[src/rtl/hnf_link_pkg.sv]
// Shared CHI link-layer definitions for the HN-F TX/RX link controllers:
// link state encoding, the CHI L-credit ceiling and the L-credit-return flit.
package hnf_link_pkg;

  typedef enum logic [1:0] {
    STOP  = 2'b00,
    ACT   = 2'b01,
    RUN   = 2'b10,
    DEACT = 2'b11
  } link_state_e;

  localparam int unsigned CHI_LCRD_MAX = 15;

  // Return flit is all-zero; wide enough for any channel, sliced by the user.
  localparam int unsigned LCRD_FLIT_W_MAX = 512;
  localparam logic [LCRD_FLIT_W_MAX-1:0] LCRD_RETURN_FLIT = '0;

endpackage

[src/rtl/hnf_txlink_ctrl_if.sv]
// Bus bundle between the HN-F TX link controller and its environment:
// upstream FIFO pop side, CHI TX channel/link handshake, control and status.
interface hnf_txlink_ctrl_if #(
  parameter int unsigned FLIT_WIDTH = 32,
  parameter int unsigned LCRD_MAX   = 15
);
  localparam int unsigned CW = $clog2(LCRD_MAX + 1);

  logic                  link_en;
  logic                  fifo_empty;
  logic [FLIT_WIDTH-1:0] fifo_rd_data;
  logic                  fifo_rd_en;
  logic                  txlinkactivereq;
  logic                  txlinkactiveack;
  logic                  tx_flitpend;
  logic                  tx_flitv;
  logic [FLIT_WIDTH-1:0] tx_flit;
  logic                  tx_lcrdv;
  logic                  link_idle;
  logic                  crd_ovf;
  logic [CW-1:0]         crd_cnt;

  modport master (
    input  link_en, fifo_empty, fifo_rd_data, txlinkactiveack, tx_lcrdv,
    output fifo_rd_en, txlinkactivereq, tx_flitpend, tx_flitv, tx_flit,
           link_idle, crd_ovf, crd_cnt
  );

  modport slave (
    output link_en, fifo_empty, fifo_rd_data, txlinkactiveack, tx_lcrdv,
    input  fifo_rd_en, txlinkactivereq, tx_flitpend, tx_flitv, tx_flit,
           link_idle, crd_ovf, crd_cnt
  );
endinterface

[src/rtl/hnf_lcrd_cnt.sv]
// Saturating L-credit up/down counter, shared by the TX and RX link controllers.
// inc and dec together leave the count unchanged; inc at MAX holds the count
// and sets the sticky ovf flag (cleared only by rst). clr zeroes the count.
module hnf_lcrd_cnt
  import hnf_link_pkg::*;
#(
  parameter int unsigned MAX = CHI_LCRD_MAX,
  parameter int unsigned W   = $clog2(MAX + 1)
) (
  input  logic         clk,
  input  logic         rst,
  input  logic         inc,
  input  logic         dec,
  input  logic         clr,
  output logic [W-1:0] count,
  output logic         ovf
);

  // Credit count with saturation and sticky overflow.
  always_ff @(posedge clk or posedge rst) begin
    if (rst) begin
      count <= '0;
      ovf   <= 1'b0;
    end else if (clr) begin
      count <= '0;
    end else if (inc && !dec) begin
      if (count == W'(MAX)) ovf <= 1'b1;
      else                  count <= count + 1'b1;
    end else if (dec && !inc && count != '0) begin
      count <= count - 1'b1;
    end
  end

endmodule

[src/rtl/hnf_txlink_ctrl.sv]
// CHI link-layer TX controller downstream of the HN-F outbound flit FIFO.
// Runs the TX link activation FSM, holds L-credits and sends one flit per
// credit while in RUN. Optional build macro HNF_TXLINK_LCRD_RETURN_EN:
// credits still held in DEACT are returned as all-zero flits before STOP;
// without it they are discarded by the counter clear on entry to STOP.
module hnf_txlink_ctrl
  import hnf_link_pkg::*;
#(
  parameter int unsigned FLIT_WIDTH = 32,
  parameter int unsigned LCRD_MAX   = CHI_LCRD_MAX
) (
  input  logic              clk,
  input  logic              rst,
  hnf_txlink_ctrl_if.master bus
);

  localparam int unsigned CW = $clog2(LCRD_MAX + 1);

  link_state_e           state, state_d;
  logic [CW-1:0]         cnt;
  logic                  pop, ret, inc, dec, clr;
  logic                  cnt_ovf, stop_err;
  logic                  req_q, flitv_q;
  logic [FLIT_WIDTH-1:0] flit_q;

  // A protocol flit needs RUN, a head entry and a credit; a return flit
  // spends a held credit during DEACT without touching the FIFO.
  assign pop = (state == RUN) && !bus.fifo_empty && (cnt != '0);
`ifdef HNF_TXLINK_LCRD_RETURN_EN
  assign ret = (state == DEACT) && (cnt != '0);
`else
  assign ret = 1'b0;
`endif

  // Credits seen in STOP are not counted; they only raise the error flag.
  assign inc = bus.tx_lcrdv && (state != STOP);
  assign dec = pop || ret;
  assign clr = (state_d == STOP) && (state != STOP);

  hnf_lcrd_cnt #(.MAX(LCRD_MAX), .W(CW)) u_lcrd_cnt (
    .clk   (clk),
    .rst   (rst),
    .inc   (inc),
    .dec   (dec),
    .clr   (clr),
    .count (cnt),
    .ovf   (cnt_ovf)
  );

  // Link state register.
  always_ff @(posedge clk or posedge rst) begin
    if (rst) state <= STOP;
    else     state <= state_d;
  end

  // Next-state logic; ACT always completes to RUN even if link_en drops.
  always_comb begin
    state_d = state;
    case (state)
      STOP:  if (bus.link_en && !bus.txlinkactiveack) state_d = ACT;
      ACT:   if (bus.txlinkactiveack)                 state_d = RUN;
      RUN:   if (!bus.link_en)                        state_d = DEACT;
`ifdef HNF_TXLINK_LCRD_RETURN_EN
      DEACT: if (cnt == '0 && !bus.txlinkactiveack)   state_d = STOP;
`else
      DEACT: if (!bus.txlinkactiveack)                state_d = STOP;
`endif
      default:                                        state_d = STOP;
    endcase
  end

  // Registered link request follows the decided next state; sticky STOP error.
  always_ff @(posedge clk or posedge rst) begin
    if (rst) begin
      req_q    <= 1'b0;
      stop_err <= 1'b0;
    end else begin
      req_q <= (state_d == ACT) || (state_d == RUN);
      if (bus.tx_lcrdv && state == STOP) stop_err <= 1'b1;
    end
  end

  // Flit output stage: one cycle after the pop/return; payload holds when idle.
  always_ff @(posedge clk or posedge rst) begin
    if (rst) begin
      flitv_q <= 1'b0;
      flit_q  <= '0;
    end else begin
      flitv_q <= pop || ret;
      if (pop)      flit_q <= bus.fifo_rd_data;
      else if (ret) flit_q <= LCRD_RETURN_FLIT[FLIT_WIDTH-1:0];
    end
  end

  assign bus.fifo_rd_en      = pop;
  assign bus.txlinkactivereq = req_q;
  assign bus.tx_flitpend     = (state == RUN) || (state == DEACT);
  assign bus.tx_flitv        = flitv_q;
  assign bus.tx_flit         = flit_q;
  assign bus.link_idle       = (state == STOP);
  assign bus.crd_ovf         = cnt_ovf || stop_err;
  assign bus.crd_cnt         = cnt;

endmodule

[src/flat_wrapper.sv]
// flat-port wrapper written by rule: the top's interface ports become plain ports
module hnf_txlink_ctrl_flat import hnf_link_pkg::*;
#(
  parameter int unsigned FLIT_WIDTH = 32,
  parameter int unsigned LCRD_MAX   = CHI_LCRD_MAX
)
  (clk, rst, bus_link_en, bus_fifo_empty, bus_fifo_rd_data, bus_txlinkactiveack, bus_tx_lcrdv, bus_fifo_rd_en, bus_txlinkactivereq, bus_tx_flitpend, bus_tx_flitv, bus_tx_flit, bus_link_idle, bus_crd_ovf, bus_crd_cnt);
  hnf_txlink_ctrl_if #(.FLIT_WIDTH(FLIT_WIDTH), .LCRD_MAX(LCRD_MAX)) bus_i ();
  input  logic clk;
  input  logic rst;
  input wire logic [$bits(bus_i.link_en)-1:0] bus_link_en;
  input wire logic [$bits(bus_i.fifo_empty)-1:0] bus_fifo_empty;
  input wire logic [$bits(bus_i.fifo_rd_data)-1:0] bus_fifo_rd_data;
  input wire logic [$bits(bus_i.txlinkactiveack)-1:0] bus_txlinkactiveack;
  input wire logic [$bits(bus_i.tx_lcrdv)-1:0] bus_tx_lcrdv;
  output wire logic [$bits(bus_i.fifo_rd_en)-1:0] bus_fifo_rd_en;
  output wire logic [$bits(bus_i.txlinkactivereq)-1:0] bus_txlinkactivereq;
  output wire logic [$bits(bus_i.tx_flitpend)-1:0] bus_tx_flitpend;
  output wire logic [$bits(bus_i.tx_flitv)-1:0] bus_tx_flitv;
  output wire logic [$bits(bus_i.tx_flit)-1:0] bus_tx_flit;
  output wire logic [$bits(bus_i.link_idle)-1:0] bus_link_idle;
  output wire logic [$bits(bus_i.crd_ovf)-1:0] bus_crd_ovf;
  output wire logic [$bits(bus_i.crd_cnt)-1:0] bus_crd_cnt;
  assign bus_i.link_en = bus_link_en;
  assign bus_i.fifo_empty = bus_fifo_empty;
  assign bus_i.fifo_rd_data = bus_fifo_rd_data;
  assign bus_i.txlinkactiveack = bus_txlinkactiveack;
  assign bus_i.tx_lcrdv = bus_tx_lcrdv;
  assign bus_fifo_rd_en = bus_i.fifo_rd_en;
  assign bus_txlinkactivereq = bus_i.txlinkactivereq;
  assign bus_tx_flitpend = bus_i.tx_flitpend;
  assign bus_tx_flitv = bus_i.tx_flitv;
  assign bus_tx_flit = bus_i.tx_flit;
  assign bus_link_idle = bus_i.link_idle;
  assign bus_crd_ovf = bus_i.crd_ovf;
  assign bus_crd_cnt = bus_i.crd_cnt;
  hnf_txlink_ctrl #(.FLIT_WIDTH(FLIT_WIDTH), .LCRD_MAX(LCRD_MAX)) u_core (.clk(clk), .rst(rst), .bus(bus_i));
endmodule
[config.mk]
export PLATFORM = ihp-sg13g2
export DESIGN_NAME = hnf_txlink_ctrl_flat
export DESIGN_NICKNAME = d
export VERILOG_FILES = /design/src/rtl/hnf_link_pkg.sv /design/src/rtl/hnf_txlink_ctrl_if.sv /design/src/rtl/hnf_lcrd_cnt.sv /design/src/rtl/hnf_txlink_ctrl.sv /design/src/flat_wrapper.sv
export SDC_FILE = /design/constraint.sdc
export NUM_CORES = 1
export LEC_CHECK = 0
export ABC_CLOCK_PERIOD_IN_PS = 1520
export BUFFER_PORTS_ARGS = -buffer_cell sg13g2_buf_2
export CORE_UTILIZATION = 30
export DETAILED_ROUTE_END_ITERATION = 16
export PLACE_DENSITY_LB_ADDON = 0.05
export SLEW_MARGIN = 20
export SYNTH_ARGS = -nofsm -noshare
export SYNTH_HDL_FRONTEND = slang
export SYNTH_SLANG_ARGS = --single-unit
[constraint.sdc]
create_clock -name clk -period 1.52 [get_ports clk]
set_input_delay 0.152 -clock clk [delete_from_list [all_inputs] [get_ports clk]]
set_output_delay 0.152 -clock clk [all_outputs]
set_load 0.03 [all_outputs]
==> metrics.md, run 1 <==
| Metric | Value |
|---|---|
| Core Rows | 27 |
| Layout cell share with drive strength beyond 1 | 39.9% |
| Max Clk Rate | 0.727 GHz |
| Detail Route Antenna Nets | 0 |
| Latest clock arrival within the worst-skew pair | 230 ps |
| Status | finished, final reports clean |
| Clock Sinks | 42 |
| Wl on Metal2 | 3700 µm |
| FF+latch count, synth | 42 |
| Sw power | 1.43 mW |
| Seq/Total Area, Yosys | 62.3% |
| Largest net degree at the start of global routing | 9 |
| Main flop type after synthesis | dfrbpq_1 |
| Chip Width | 140 µm |
| Critical path startpoint category | flip-flop |
| Critical Path AT | 1220 ps |
| WL/cell | 29.4 µm |
| Diodes inserted | 0 |
| Crit path max fanout | 8 |
| Clock skew | 5.33 ps |
| Slew @ Worst Pin | 396 ps |
| Worst path required time | 1370 ps |
| H-Tree Depth | 3 |
| Hold-fix buffers at CTS | 0 |
| Internal Pwr Total | 3.20 mW |
| Worst Setup End Kind | output port |
| CTS Root Cell | buf_4 |
| Leak Pwr | 426 nW |
| Slew headroom | 84.2% |
| # Max-Cap Violations | 0 |
| N_taps | 0 |
| Fin cells | 238 |
| Detailed router's first-iteration violation count | 93 |
| Core footprint | 10,700 µm² |
| Max rail drop VDD | 0.00746 V |
| Total Nets Final | 272 |
| Placed Area | 4040 µm² |
| Max-slew violation count | 0 |
| Sw frac | 30.8% |
| Die area | 19,600 µm² |
| I/O pin cnt | 80 |
| Sequential power share | 53.0% |
| Final period utilization | 90.5% |
| Tmin final | 1380 ps |
| Type of the worst setup path | reg -> out |
| Post-synthesis instance total | 137 |
| DRC Markers | 0 |
| Metal4 wire len | 13 µm |
| Grt ovf | 0 |
| Area grow syn2layout | 27.3% |
| Synth warn | 1 |
| Vias in the first global route | 1,538 |
| Via count | 1,331 |
| Synth Net Count | 175 |
| Pre-Repair DR Iteration Count | 4 |
| Port Buffer Count | 79 |
| Setup TNS Final | 0 ps |
| Clock Power Share | 10.4% |
| First-pass GRT wire length | 10,800 µm |
| Count of unique library cells instantiated by Yosys | 29 |
| Initial antenna violation count | 0 |
| Final setup fails | 0 |
| Post-DP HPWL | 5560 µm |
| Setup Buffers After CTS | 0 |
| Die height | 140 µm |
| GPL Wtd Cong | 0.536 |
| Cell Area, Synth | 3300 µm² |
| CTS Buffer Depth | 2 |
| Worst hold path class | in -> reg |
| Cells resized by post-CTS repair | 0 |
| Total Wirelength | 7000 µm |
| Metal3 Wirelength | 3290 µm |
| Hold Fails Final Rpt | 0 |
| CTS tree | built |
| Fillers | 676 |
| Hold Worst Slack | 99.4 ps |
| Vias per inst | 5.59 |
| Final Cell Area | 4200 µm² |
| Initial core utilization | 30.9% |
| CTS clk-pin slew, worst paths | 50 ps |
| CTS Buf Count | 9 |
| RSZ-0062 raised after global routing | no |
| Pwr dens | 1100 nW/µm² |
| Max-fanout violation count | 0 |
| Combinational power share | 36.6% |
| Overall Global Routing Usage | 5.10% |
| Syn Area/Cell | 24.1 µm² |
| Placed cells | 223 |
stage by stage:
stage | utilization [%] | setup slack, ps | power (mW)
4_1_cts | 39.3 | 20.8 | 4.68
3_3_place_gp | 37.8 | 287 | 4.16
6_report | 39.3 | 144 | 4.63
2_1_floorplan | - | 294 | 3.60
5_1_grt | 39.3 | 0.479 | 4.88
3_5_place_dp | 37.8 | 235 | 4.19
flip-flops by register name, indices dropped and copies added (netlist names):
name / cells
u_core.bus.tx_flit: 32
u_core.stop_err: 1
u_core.bus.tx_flitv: 1
u_core.state: 2
u_core.bus.txlinkactivereq: 1
u_core.u_lcrd_cnt.count: 4
u_core.u_lcrd_cnt.ovf: 1
path summary, 6_finish.rpt:
path                                       from                         end  slack (ps)  depth (start not counted)
worst max-delay path            u_core.state[0]              bus_fifo_rd_en         140                          5
worst min-delay path                bus_link_en  u_core.bus.txlinkactivereq         100                          3
worst max register to register  u_core.state[0]  u_core.u_lcrd_cnt.count[3]         210                          5
worst min register to register  u_core.stop_err             u_core.stop_err         290                          1
max in group asynchronous                   rst       u_core.bus.tx_flit[4]         950                          3
min in group asynchronous                   rst       u_core.bus.tx_flit[7]         270                          2
critical path, stage by stage (launching register included):
cell and delay [ps]:
dfrbpq_1 240, nand2b_2 150, or3_1 180, inv_2 110, buf_2 170, buf_2 150
synthesized netlist by cell type (all sizes together) (2+ instances only):
library cell | n | share of area (%)
a21o | 8 | 3.1
a21oi | 4 | 1.3
a221oi | 2 | 0.88
and2 | 4 | 1.1
buf | 5 | 2.1
dfrbpq | 42 | 62
inv | 4 | 0.71
mux2 | 32 | 18
nand2 | 3 | 0.66
nand2b | 4 | 1.3
nand3 | 3 | 0.82
nor2 | 5 | 1.1
nor2b | 3 | 0.82
nor3 | 4 | 1.1
nor4 | 4 | 1.6
o21ai | 2 | 0.55
or2 | 2 | 0.55
or4 | 2 | 0.93
routing by layer:
metal	GRT usage [%]	share of wire (%)
Metal5	0	0
Metal4	0	0.19
Metal3	8.48	47
Metal2	12.4	53
logic make-up (layout without fill, tap and decap cells):
| group | count (synthesis) | in the layout | synth area share, % |
|---|---|---|---|
| AOI/OAI and AO/OA | 17 | 17 | 6.10 |
| buffers and inverters | 9 | 110 | 2.86 |
| DFF | 42 | 42 | 62.3 |
| muxes | 32 | 32 | 17.6 |
| and+or+nand+nor | 37 | 37 | 11.2 |
power groups by stage:
stage | clock network [mW] | registers [mW] | logic (mW)
after floorplan | 0 | 2.88 | 0.718
after global placement | 0 | 2.46 | 1.71
after detailed placement | 0 | 2.47 | 1.71
after CTS | 0.501 | 2.46 | 1.72
after global routing | 0.550 | 2.51 | 1.82
final | 0.481 | 2.45 | 1.69
layout make-up:
type	count	area, µm²	area share [%]
Inverter	4	23.6	0.561
Timing Repair Buffer	91	807	19.2
Sequential cell	42	2060	49.0
Clock buffer	9	131	3.11
Clock inverter	6	32.7	0.777
Multi-Input combinational cell	86	1150	27.4
cells in the final DEF, fill, tap and decap left out:
cell,instances
and2_1,4
o21ai_1,2
inv_1,9
nor4_1,3
nand2b_1,3
nor2_1,5
a21oi_1,3
and4_1,1
or3_1,1
buf_4,9
buf_2,81
nand2_1,3
or2_1,2
a221oi_1,2
nand4_1,1
inv_2,1
a22oi_1,1
nand2b_2,1
or4_1,1
mux2_1,32
buf_1,10
nor3_1,4
a21o_1,8
nor2b_1,3
nor4_2,1
nand3_1,3
dfrbpq_1,42
a21oi_2,1
or4_2,1
No activity file was read; power rests on OpenSTA's default activity.
==> run 2: changes to the inputs <==
--- a/config.mk
+++ b/config.mk
@@ -7,8 +7,10 @@
 export LEC_CHECK = 0
 export ABC_CLOCK_PERIOD_IN_PS = 1520
 export BUFFER_PORTS_ARGS = -buffer_cell sg13g2_buf_2
+export CORE_MARGIN = 25
 export CORE_UTILIZATION = 30
 export DETAILED_ROUTE_END_ITERATION = 16
+export GPL_TIMING_DRIVEN = 0
 export PLACE_DENSITY_LB_ADDON = 0.05
 export SLEW_MARGIN = 20
 export SYNTH_ARGS = -nofsm -noshare
==> run 2 against run 1 <==
  * Clock power increased by 1%
  * Utilization up 1.2 points
  * Combinational power up 7%
  * Sequential share of layout area fell by 1.3 points
  * Largest power group unchanged
  * Highest routed layer unchanged
==> metrics.md, run 2 (synthesis gave the netlist of run 1 again) <==
| Metric | Value |
|---|---|
| GPL Wtd Cong | 0.560 (+4.4%) |
| Largest net degree at the start of global routing | 9 (unchanged) |
| CTS Buf Count | 9 (unchanged) |
| Max-fanout violation count | 0 (unchanged) |
| Core footprint | 10,600 µm² (-0.46%) |
| Slew @ Worst Pin | 252 ps (-144 ps) |
| Worst Reg-to-Reg Cells | 8 (+3) |
| Max Clk Rate | 0.719 GHz (-1.1%) |
| Fin util | 40.6% (+1.2 points) |
| Vias per inst | 5.73 (+2.4%) |
| Fin cells | 245 (+2.9%) |
| Tmin final | 1390 ps (+14.8 ps) |
| CTS tree | built |
| Placed cells | 228 (+2.2%) |
| Die height | 155 µm (+11%) |
| Worst Setup End Kind | output port |
| Overall power | 4.73 mW (+2.2%) |
| Type of the worst setup path | reg -> out |
| Overall Global Routing Usage | 4.48% (-0.62 points) |
| Die area | 24,000 µm² (+23%) |
| Clock Sinks | 42 (unchanged) |
| Initial core utilization | 31.1% (+0.14 points) |
| First-pass GRT wire length | 11,200 µm (+4.4%) |
| Commonest non-fill, non-tap cell in the layout | buf_2 |
| I/O pin cnt | 80 (unchanged) |
| Core Rows | 27 (unchanged) |
| Sequential Area | 2060 µm² (unchanged) |
| # Max-Cap Violations | 0 (unchanged) |
| Post-DP HPWL | 6320 µm (+14%) |
| Pre-Repair DR Iteration Count | 4 (unchanged) |
| Pwr dens | 1100 nW/µm² (-0.43%) |
| Critical Path AT | 1240 ps (+20 ps) |
| CTS Root Cell | buf_4 |
| Slew headroom | 90.0% (+5.8 points) |
| Hold Fails Final Rpt | 0 (unchanged) |
| Post-route setup slack | 129 ps (-14.8 ps) |
| Final Cell Area | 4310 µm² (+2.6%) |
| Reg2reg end | u_core.bus.tx_flit[27] |
| Clock skew | 4.71 ps (-0.618 ps) |
| Most frequent cells in the layout | buf_2, dfrbpq_1, mux2_1 |
| R2R Setup Slk | 140 ps (-70 ps) |
| Worst path required time | 1370 ps (about the same) |
| Detail Route Antenna Nets | 0 (unchanged) |
| RSZ-0062 raised after global routing | no |
| Max-slew violation count | 0 (unchanged) |
| Worst r2r src | u_core.u_lcrd_cnt.count[0] |
| Via count | 1,403 (+5.4%) |
| Setup TNS Final | 0 ps (unchanged) |
| CTS clk-pin slew, worst paths | 50 ps (about the same) |
| Status | finished, final reports clean |
| Chip Width | 155 µm (+11%) |
| H-Tree Depth | 3 (unchanged) |
| Fillers | 640 (-5.3%) |
| Hold path startpoint | bus_link_en |
| Area occupied by multi-input gates | 1150 µm² (unchanged) |
| Leak Pwr | 424 nW (-0.31%) |
| Final setup fails | 0 (unchanged) |
| Placed Area | 4110 µm² (+1.7%) |
| N_taps | 0 (unchanged) |
| Vias in the first global route | 1,523 (-0.98%) |
| Worst Setup SP | u_core.u_lcrd_cnt.count[0] |
| Final period utilization | 91.5% (+0.98 points) |
| Setup crit end | bus_fifo_rd_en |
| Critical path startpoint category | flip-flop |
| Total Wirelength | 7720 µm (+10%) |
| Dpl ws | 2.23 ps (-233 ps) |
| Total Nets Final | 279 (+2.6%) |
| Initial antenna violation count | 0 (unchanged) |
| Layout cell share with drive strength beyond 1 | 40.4% (+0.49 points) |
| DRC Markers | 0 (unchanged) |
| Crit path max fanout | 8 (unchanged) |
| Latest clock arrival within the worst-skew pair | 230 ps (about the same) |
| Port Buffer Count | 79 (unchanged) |
| Max FFs per register | 32 (unchanged) |
| Area grow syn2layout | 30.6% |
| Grt ovf | 0 (unchanged) |
| Detailed router's first-iteration violation count | 53 (-43%) |
| Hold-fix buffers at CTS | 0 (unchanged) |
| Diodes inserted | 0 (unchanged) |
| CTS Buffer Depth | 2 (unchanged) |
| Max rail drop VDD | 0.00868 V (+16%) |
| Worst hold path class | in -> reg |
| WL/cell | 31.5 µm (+7.1%) |
| Hold Worst Slack | 106 ps (+6.91 ps) |
## run 2: cell types whose count changed in the layout (fill, tap and decap cells not counted), sizes merged
cell  before  now
buf      100  107
## run 2: power breakdown
part	switching, mW	internal (mW)	total, mW
registers	0.208	2.23	2.43
logic	0.985	0.825	1.81
clock network	0.257	0.229	0.487
## run 2: how the worst min path moves through the flow
stage / cells after the start / slack, ps / to
after floorplan: 2 / 260 / u_core.bus.txlinkactivereq
after global placement: 1 / 270 / u_core.stop_err
after detailed placement: 1 / 270 / u_core.u_lcrd_cnt.ovf
after CTS: 2 / 90 / u_core.bus.tx_flit[12]
after global routing: 2 / 80 / u_core.bus.tx_flit[28]
final: 3 / 110 / u_core.bus.txlinkactivereq
## run 2: timing repair
item / in CTS / in global routing
setup buffers: 1 / 1
pin swaps: 1 / 3
resized for setup: 5 / 1
cloned: 0 / 0
endpoints found under the setup margin: 2 / 6
## run 2: worst max-delay path, cell delays in order, from the launching register on
cell	delay (ps)
dfrbpq_1	210
buf_8	80
buf_2	110
nor4_2	50
or3_1	170
inv_4	60
buf_2	110
buf_8	100
buf_4	110
## run 2: area by class of cell
class / count / area share, %
plain buffers: 5 / 1.64
clock buffers: 9 / 3.03
clock inverters: 6 / 0.757
inverters: 4 / 0.631
multi-input cells: 86 / 26.7
flip-flops and latches: 42 / 47.7
repair buffers: 93 / 19.6
## run 2: per-layer routing
| metal | wire length (µm) | GRT usage, % | part of all wire, % | vias to the layer above |
|---|---|---|---|---|
| Metal3 | 3570 | 7.15 | 46 | 18 |
| Metal4 | 62 | 0 | 0.80 | 0 |
| Metal2 | 4090 | 11.2 | 53 | 648 |
| Metal1 | - | - | - | 737 |
| Metal5 | 0 | 0 | 0 | - |
==> run 3: changes to the inputs <==
--- a/config.mk
+++ b/config.mk
@@ -12,6 +12,7 @@
 export DETAILED_ROUTE_END_ITERATION = 16
 export GPL_TIMING_DRIVEN = 0
 export PLACE_DENSITY_LB_ADDON = 0.05
+export REMOVE_ABC_BUFFERS = 1
 export SLEW_MARGIN = 20
 export SYNTH_ARGS = -nofsm -noshare
 export SYNTH_HDL_FRONTEND = slang
==> run 3 against run 2 <==
  * Die area unchanged
  * Total power fell by 1.3%
  * Highest routed layer unchanged
  * Setup slack improved by 29 ps
  * Worst hold slack gained 2.9 ps
  * Largest cell class unchanged
  * Final area is 1.3% lower
==> metrics.md, run 3 (synthesis gave the netlist of run 1 again) <==
| Metric | Value |
|---|---|
| Chip Width | 155 µm (unchanged) |
| Metal3 Wirelength | 3630 µm (+1.8%) |
| DRC Markers | 0 (unchanged) |
| Final period utilization | 89.6% (-1.9 points) |
| CTS Root Cell | buf_4 |
| Clock Sinks | 42 (unchanged) |
| Critical-path cell list | buf_2, o21ai_1, a21oi_1, a221oi_1, or4_1, a21oi_2 |
| Slew @ Worst Pin | 439 ps (+188 ps) |
| Layout cell share with drive strength beyond 1 | 40.9% (+0.50 points) |
| Dpl ws | -150 ps (-152 ps) |
| Diodes inserted | 0 (unchanged) |
| Buf/Inv on CP | 1 (-5) |
| # Max-Cap Violations | 0 (unchanged) |
| Worst Setup End Kind | flip-flop |
| WL/cell | 31.9 µm (+1.3%) |
| Max-slew violation count | 0 (unchanged) |
| Worst hold path class | in -> reg |
| N_taps | 0 (unchanged) |
| Pwr dens | 1100 nW/µm² (about the same) |
| Status | finished, final reports clean |
| Leak Pwr | 418 nW (-1.5%) |
| Pre-Repair DR Iteration Count | 4 (unchanged) |
| Die area | 24,000 µm² (unchanged) |
| Post-DP HPWL | 6300 µm (-0.30%) |
| Post-route setup slack | 158 ps (+28.6 ps) |
| Wl on Metal2 | 4090 µm (about the same) |
| Worst path required time | 1630 ps (+260 ps) |
| Detail Route Antenna Nets | 0 (unchanged) |
| H-Tree Depth | 3 (unchanged) |
| Clock skew | 3.82 ps (-0.892 ps) |
| Max Clk Rate | 0.734 GHz (+2.1%) |
| Core footprint | 10,600 µm² (unchanged) |
| Detailed router's first-iteration violation count | 38 (-28%) |
| First-pass GRT wire length | 11,400 µm (+1.5%) |
| Hold Worst Slack | 109 ps (+2.94 ps) |
| CTS Buffer Depth | 2 (unchanged) |
| Core Rows | 27 (unchanged) |
| CTS clk-pin slew, worst paths | 50 ps (about the same) |
| Fin util | 40.1% (-0.51 points) |
| GPL Wtd Cong | 0.555 (-0.98%) |
| Final setup fails | 0 (unchanged) |
| Max rail drop VDD | 0.00570 V (-34%) |
| Largest net degree at the start of global routing | 9 (unchanged) |
| Vias per inst | 5.62 (-1.9%) |
| Grt ovf | 0 (unchanged) |
| Fillers | 682 (+6.6%) |
| Initial antenna violation count | 0 (unchanged) |
| Most frequent cells in the layout | buf_2, dfrbpq_1, mux2_1 |
| Port Buffer Count | 79 (unchanged) |
| Area grow syn2layout | 29.0% |
| Metal4 wire len | 4 µm (-94%) |
| Vias in the first global route | 1,569 (+3.0%) |
| Hold Fails Final Rpt | 0 (unchanged) |
| Commonest non-fill, non-tap cell in the layout | buf_2 |
| Slowest CP cell | a221oi_1 |
| Die height | 155 µm (unchanged) |
| Setup Buffers After CTS | 0 (-1) |
| Placed cells | 228 (unchanged) |
| CTS tree | built |
| Critical Path AT | 1480 ps (+240 ps) |
| CTS Buf Count | 9 (unchanged) |
| Crit path max fanout | 8 (unchanged) |
| Max FFs per register | 32 (unchanged) |
| I/O pin cnt | 80 (unchanged) |
| Total Wirelength | 7730 µm (about the same) |
| Crit-path max cell delay | 390 ps (+180 ps) |
| Type of the worst setup path | reg -> reg |
| Max-fanout violation count | 0 (unchanged) |
| Slew headroom | 82.5% (-7.5 points) |
| Tmin final | 1360 ps (-28.6 ps) |
| Overall Global Routing Usage | 4.49% (+0.012 points) |
| Latest clock arrival within the worst-skew pair | 230 ps (about the same) |
| Setup TNS Final | 0 ps (unchanged) |
| Fin cells | 242 (-1.2%) |
| Via count | 1,360 (-3.1%) |
| RSZ-0062 raised after global routing | no |
| Total Nets Final | 276 (-1.1%) |
| Crit-path leading delay family | compound AO/OA/AOI/OAI gates |
| Critical path startpoint category | flip-flop |
| Initial core utilization | 31.1% (unchanged) |
-- run 3: cell types whose count changed in the layout (fill, tap and decap cells not counted), sizes merged --
| cell | change |
|---|---|
| buf | -3 |
-- run 3: through the flow --
| step | total power, mW | area (µm²) |
|---|---|---|
| 2_1_floorplan | 3.54 | 3230 |
| 3_3_place_gp | 4.16 | 3950 |
| 3_5_place_dp | 4.21 | 4070 |
| 4_1_cts | 4.74 | 4250 |
| 5_1_grt | 4.94 | 4260 |
| 6_report | 4.67 | 4260 |
-- run 3: metal layers --
layer   vias to the layer above  global-route usage [%]  part of all wire [%]
Metal1                      732                       -                     -
Metal2                      626                    10.8                    53
Metal3                        2                    7.55                    47
Metal4                        0                       0                 0.052
Metal5                        -                       0                     0
-- run 3: area by class of cell --
type	count	area [µm²]	share of cell area [%]
inverters	4	23.6	0.554
flip-flops and latches	42	2060	48.3
clock inverters	6	32.7	0.767
clock buffers	9	131	3.07
repair buffers	95	864	20.3
multi-input cells	86	1150	27.0
-- run 3: path summary, 6_finish.rpt --
kind,startpoint,cells after the start,endpoint,slack (ps)
worst min-delay path,bus_fifo_rd_data[29],2,u_core.bus.tx_flit[29],110
worst min register to register,u_core.u_lcrd_cnt.ovf,1,u_core.u_lcrd_cnt.ovf,290
worst max register to register,u_core.state[1],6,u_core.u_lcrd_cnt.count[1],160
max in group asynchronous,rst,5,u_core.state[1],700
worst max-delay path,u_core.state[1],6,u_core.u_lcrd_cnt.count[1],160
min in group asynchronous,rst,3,u_core.stop_err,250
-- run 3: timing repair --
action | CTS | global route
hold buffers | 0 | 0
gates resized for setup | 7 | 2
setup endpoints to repair | 21 | 8
-- run 3: where the power goes --
group	internal (mW)	switching, mW	total [mW]
clock	0.229	0.261	0.490
combinational	0.777	0.981	1.76
sequential	2.22	0.196	2.42
